===== src/rtl/byte_pair_packer.sv =====
// byte_pair_packer
//   Packs a stream of bytes into 16-bit words, two bytes per word. A byte
//   flagged in_last while no byte is held becomes a padded word (upper or
//   lower byte 8'h00 depending on swap_en, out_pad=1). One output word is
//   held at a time; a new byte may be accepted on the same cycle the held
//   word is taken, so a continuous stream moves at one word per two cycles
//   (one word per cycle for single-byte padded words).
//
// Ports
//   clk, rst          : clock, async active-high reset
//   in_byte/in_valid/in_last/in_ready : upstream byte handshake
//   swap_en           : byte order for the word formed this cycle
//   out_word/out_valid/out_pad/out_ready : downstream word handshake
//   word_count        : words delivered downstream (wraps at 16 bits)
module byte_pair_packer (
  input  logic        clk,
  input  logic        rst,
  input  logic [7:0]  in_byte,
  input  logic        in_valid,
  input  logic        in_last,
  output logic        in_ready,
  input  logic        swap_en,
  output logic [15:0] out_word,
  output logic        out_valid,
  output logic        out_pad,
  input  logic        out_ready,
  output logic [15:0] word_count
);

  typedef enum logic [1:0] {IDLE, HALF, OUT} state_t;

  state_t     state, state_nxt;
  logic [7:0] byte0;
  logic       accept;
  logic       xfer;

  assign out_valid = (state == OUT);
  // Ready whenever no word is held, or the held word leaves this cycle.
  assign in_ready  = (state != OUT) || out_ready;
  assign accept    = in_valid && in_ready;
  assign xfer      = out_valid && out_ready;

  always_ff @(posedge clk or posedge rst) begin
    if (rst) state <= IDLE;
    else     state <= state_nxt;
  end

  always_comb begin
    state_nxt = state;
    case (state)
      IDLE: if (accept) state_nxt = in_last ? OUT : HALF;
      HALF: if (accept) state_nxt = OUT;
      OUT: begin
        // Accept and unload in the same cycle: no bubble between words.
        if (out_ready) begin
          if (accept) state_nxt = in_last ? OUT : HALF;
          else        state_nxt = IDLE;
        end
      end
      default: state_nxt = IDLE;
    endcase
  end

  // Byte capture and word formation. When HALF completes a word, byte0 is
  // read as the value held before this edge while in_byte lands alongside it.
  always_ff @(posedge clk or posedge rst) begin
    if (rst) begin
      byte0    <= 8'h00;
      out_word <= 16'h0000;
      out_pad  <= 1'b0;
    end else if (accept) begin
      if (state == HALF) begin
        out_word <= swap_en ? {byte0, in_byte} : {in_byte, byte0};
        out_pad  <= 1'b0;
      end else if (in_last) begin
        // Lone final byte: its partner is padding.
        out_word <= swap_en ? {in_byte, 8'h00} : {8'h00, in_byte};
        out_pad  <= 1'b1;
      end else begin
        byte0 <= in_byte;
      end
    end
  end

  always_ff @(posedge clk or posedge rst) begin
    if (rst)       word_count <= 16'h0000;
    else if (xfer) word_count <= word_count + 16'd1;
  end

endmodule


===== config.mk =====
export PLATFORM = ihp-sg13g2
export DESIGN_NAME = byte_pair_packer
export DESIGN_NICKNAME = d
export VERILOG_FILES = /design/src/rtl/byte_pair_packer.sv
export SDC_FILE = /design/constraint.sdc
export NUM_CORES = 1
export LEC_CHECK = 0
export ABC_AREA = 0
export BUFFER_PORTS_ARGS = -buffer_cell sg13g2_buf_2
export CORE_ASPECT_RATIO = 1.1
export CORE_MARGIN = 24
export CORE_UTILIZATION = 58
export CTS_CLUSTER_SIZE = 4
export DETAILED_ROUTE_END_ITERATION = 8
export PLACE_DENSITY = 0.95
export RECOVER_POWER = 25
export SETUP_SLACK_MARGIN = 0.5
export SLEW_MARGIN = 20
export SYNTH_ARGS = -nofsm -noshare
export SYNTH_HDL_FRONTEND = slang
export SYNTH_SLANG_ARGS = --single-unit

===== constraint.sdc =====
create_clock -name clk -period 3.3 [get_ports clk]
set_input_delay 0.495 -clock clk [delete_from_list [all_inputs] [get_ports clk]]
set_output_delay 0.495 -clock clk [all_outputs]
set_load 0.02 [all_outputs]

==> impl_metrics.tcl <==
set metrics [dict create \
    run_status "complete, no violations" \
    htree_num_levels 3 \
    worstHoldStart "word_count[15]$_DFFE_PP0P_" \
    rsz0062_at_grt "no" \
    required_ps 3410 \
    ys_warn_count 1 \
    ys_ff_latch 43 \
    critical_path.slowest_cell "a21oi_1" \
    reg2reg_slack_ps 1930 \
    slew_headroom_pct 86.2 \
    p_int_mw 1.10 \
    drt-total-wl_mm 6.75 \
    r2r_cells 5 \
    finClkSkew_ps 4.47 \
    slowest_delay_ps 260 \
    synth_top_area_cell "dfrbpq_1" \
    hold_end "word_count[15]$_DFFE_PP0P_" \
    hold_violations 0 \
    p_clk_share_pct 15.3 \
    drive_above_1_share_pct 22.0 \
    place_ws_ps 1630 \
    die_height_microns 133 \
    syn-num-nets 201 \
    synth-simple-area-share_pct 11.9 \
    leakagePower_nw 135 \
    dr.pass1.iters 4 \
    path_buf_inv 3 \
    report.power.total_mw 1.42 \
    hold_path_class "flip-flop to flip-flop" \
    antenna_left 0 \
    r2r-start "state[0]$_DFFE_PP0P_" \
    p_sw_uw 319 \
    gp_congestion 0.504 \
    syn_avg_cell_area_sq_um 20.2 \
    netSwitchingFraction_pct 22.4 \
    comb_power_share_pct 20.3 \
    wl_per_cell_microns 26.6 \
    pwr-share-seq_pct 64.4 \
    fin_crit_ps 1500 \
    postCtsSetupRepairBufs 0 \
    worst_setup_path_start_kind "input pin" \
    fmax_ghz 0.666 \
    start_util_pct 62.1 \
    crit_arrival_ps 1610 \
    crit_type "input pin to flip-flop" \
    power_density_nw_per_um2 323 \
    synthMuxAreaShare_pct 15.8 \
    io_buffers 48 \
    tightest_slew_ps 345 \
    dieWidth_microns 125 \
    grt_pass1_wl_mm 10.6 \
    ys_types 21 \
    holdPathStages 1 \
    clockBufferDepth 2 \
    max_cap_violations 0 \
    num_io_pins 49 \
    nets 265 \
    drv_fanout 0 \
    synthTopCellsByCount "dfrbpq_1, mux2_1, xnor2_1" \
    finalSetupTns_ps 0 \
    syn_area_sq_um 3780 \
    rows 21 \
    track_usage_pct 5.83 \
    cp_max_fo 8 \
    drt_iter0_markers 85 \
    synth_comb_area_leader "multiplexers" \
    cpMostUsedCell "buf_1" \
    peakVddDrop_mv 3.22 \
    r2r-end "out_word[12]$_DFFE_PP0P_" \
    cp_top_family "buffers and inverters" \
    endpoint_kind "flip-flop" \
    vias 1563 \
    seq_area_frac_synth_pct 55.7 \
    min_period_over_period_pct 45.5 \
    yosys.area_share.xor_xnor_pct 6.91 \
    die_area_sq_um 16600 \
    gr-total-overflow 0 \
    antenna_found_initial 0 \
    synth_top_area_share_pct 55.7 \
    nWellTaps 0 \
    grt_pass1_vias 1613 \
    via_per_inst 6.15 \
    hpwl_mm 5.31 \
    finalMaxSlewViolations 0 \
    worstPathCellList "buf_1 > o21ai_1 > a21oi_1 > buf_1 > buf_1 > mux2_1" \
    post_cts_resize_count 0 \
    cts_tree "built" \
    grt_max_degree 9 \
    synth_area_leaders "dfrbpq_1, mux2_1, xnor2_1" \
    netlist_instances 187 \
    drc 0 \
    cts.clk_slew.worst_paths_ps 40 \
    syn2layout_area_growth_pct 16.5 \
    ys.flop_type "dfrbpq_1" \
    fin_ws_ps 1800 \
    diodes 0 \
    core-area_sq_um 6100 \
    cts_hold_buf 0 \
    setup_viol 0 \
    synth_compound_area_share_pct 7.18 \
    clock-sinks 43 \
    clock_latency_ps 220 \
    yosysMostFrequentCell "dfrbpq_1" \
    root_buffer "buf_4" \
    numCtsBuffers 9 \
]
-- power by group through the flow --
stage	registers, mW	logic, mW	clock network (mW)
5_1_grt	0.928	0.315	0.241
3_3_place_gp	0.920	0.287	0
4_1_cts	0.918	0.295	0.222
2_1_floorplan	0.963	0.134	0
6_report	0.916	0.288	0.218
3_5_place_dp	0.926	0.292	0
-- worst max-delay path by stage --
stage                              start                         end  slack [ps]  cells past startpoint
finish                         out_ready    out_word[12]$_DFFE_PP0P_        1800                      6
detailed placement             out_ready  word_count[10]$_DFFE_PP0P_        1630                      6
global placement               out_ready    out_word[12]$_DFFE_PP0P_        1710                      6
floorplan                            rst        byte0[0]$_DFFE_PP0P_        1850                      1
global route        state[1]$_DFFE_PP0P_                    in_ready        1700                      4
CTS                 state[0]$_DFFE_PP0P_                    in_ready        1810                      4
-- worst register-to-register path, delay by kind of cell, from the launching register on --
kind | cells | stage delay (ps)
AOI/OAI and AO/OA | 2 | 360
buffers and inverters | 2 | 430
muxes | 1 | 200
DFF | 1 | 260
-- stage by stage --
step	hold WS, ps	cell area (sq um)	utilization, %	cells
detailed placement	282	4250	69.8	240
CTS	294	4410	72.4	254
finish	286	4410	72.3	254
global placement	271	4250	69.8	240
global route	303	4410	72.3	254
floorplan	298	3780	-	187
-- state kept, by name, summed over array words and instances (netlist names) --
| name | flops |
|---|---|
| out_word | 16 |
| word_count | 16 |
| byte0 | 8 |
| state | 2 |
| out_pad | 1 |
-- final cells by class --
type / instances / area [sq um]
clock inverters: 5 / 27.2
fillers: 270 / 1690
flip-flops and latches: 43 / 2110
clock buffers: 9 / 131
multi-input cells: 130 / 1580
repair buffers: 62 / 533
inverters: 5 / 27.2
-- cell usage in the layout, fill, tap and decap left out, types with 10 or more instances in the layout --
master    Yosys  routed
xnor2_1      15      15
a21oi_1      12      12
nand2_1      10      10
buf_1         8      16
buf_2         1      46
inv_1         5      10
nor2_1       13      13
mux2_1       33      33
a22oi_1      10      10
dfrbpq_1     43      43
-- cell families (layout without fill, tap and decap cells) --
kind of cell,after synthesis,in the layout
buffers and inverters,14,81
muxes,33,33
AOI/OAI and AO/OA,28,28
DFF,43,43
and+or+nand+nor,51,51
xor gates and xnor gates,18,18
-- routing by layer --
layer	vias to the layer above	GRT usage (%)	wire (microns)
Metal3	51	8.46	2730
Metal5	-	0	0
Metal4	0	0.0559	281
Metal2	692	15.7	3730
Metal1	820	-	-
No activity file was read; power rests on OpenSTA's default activity.
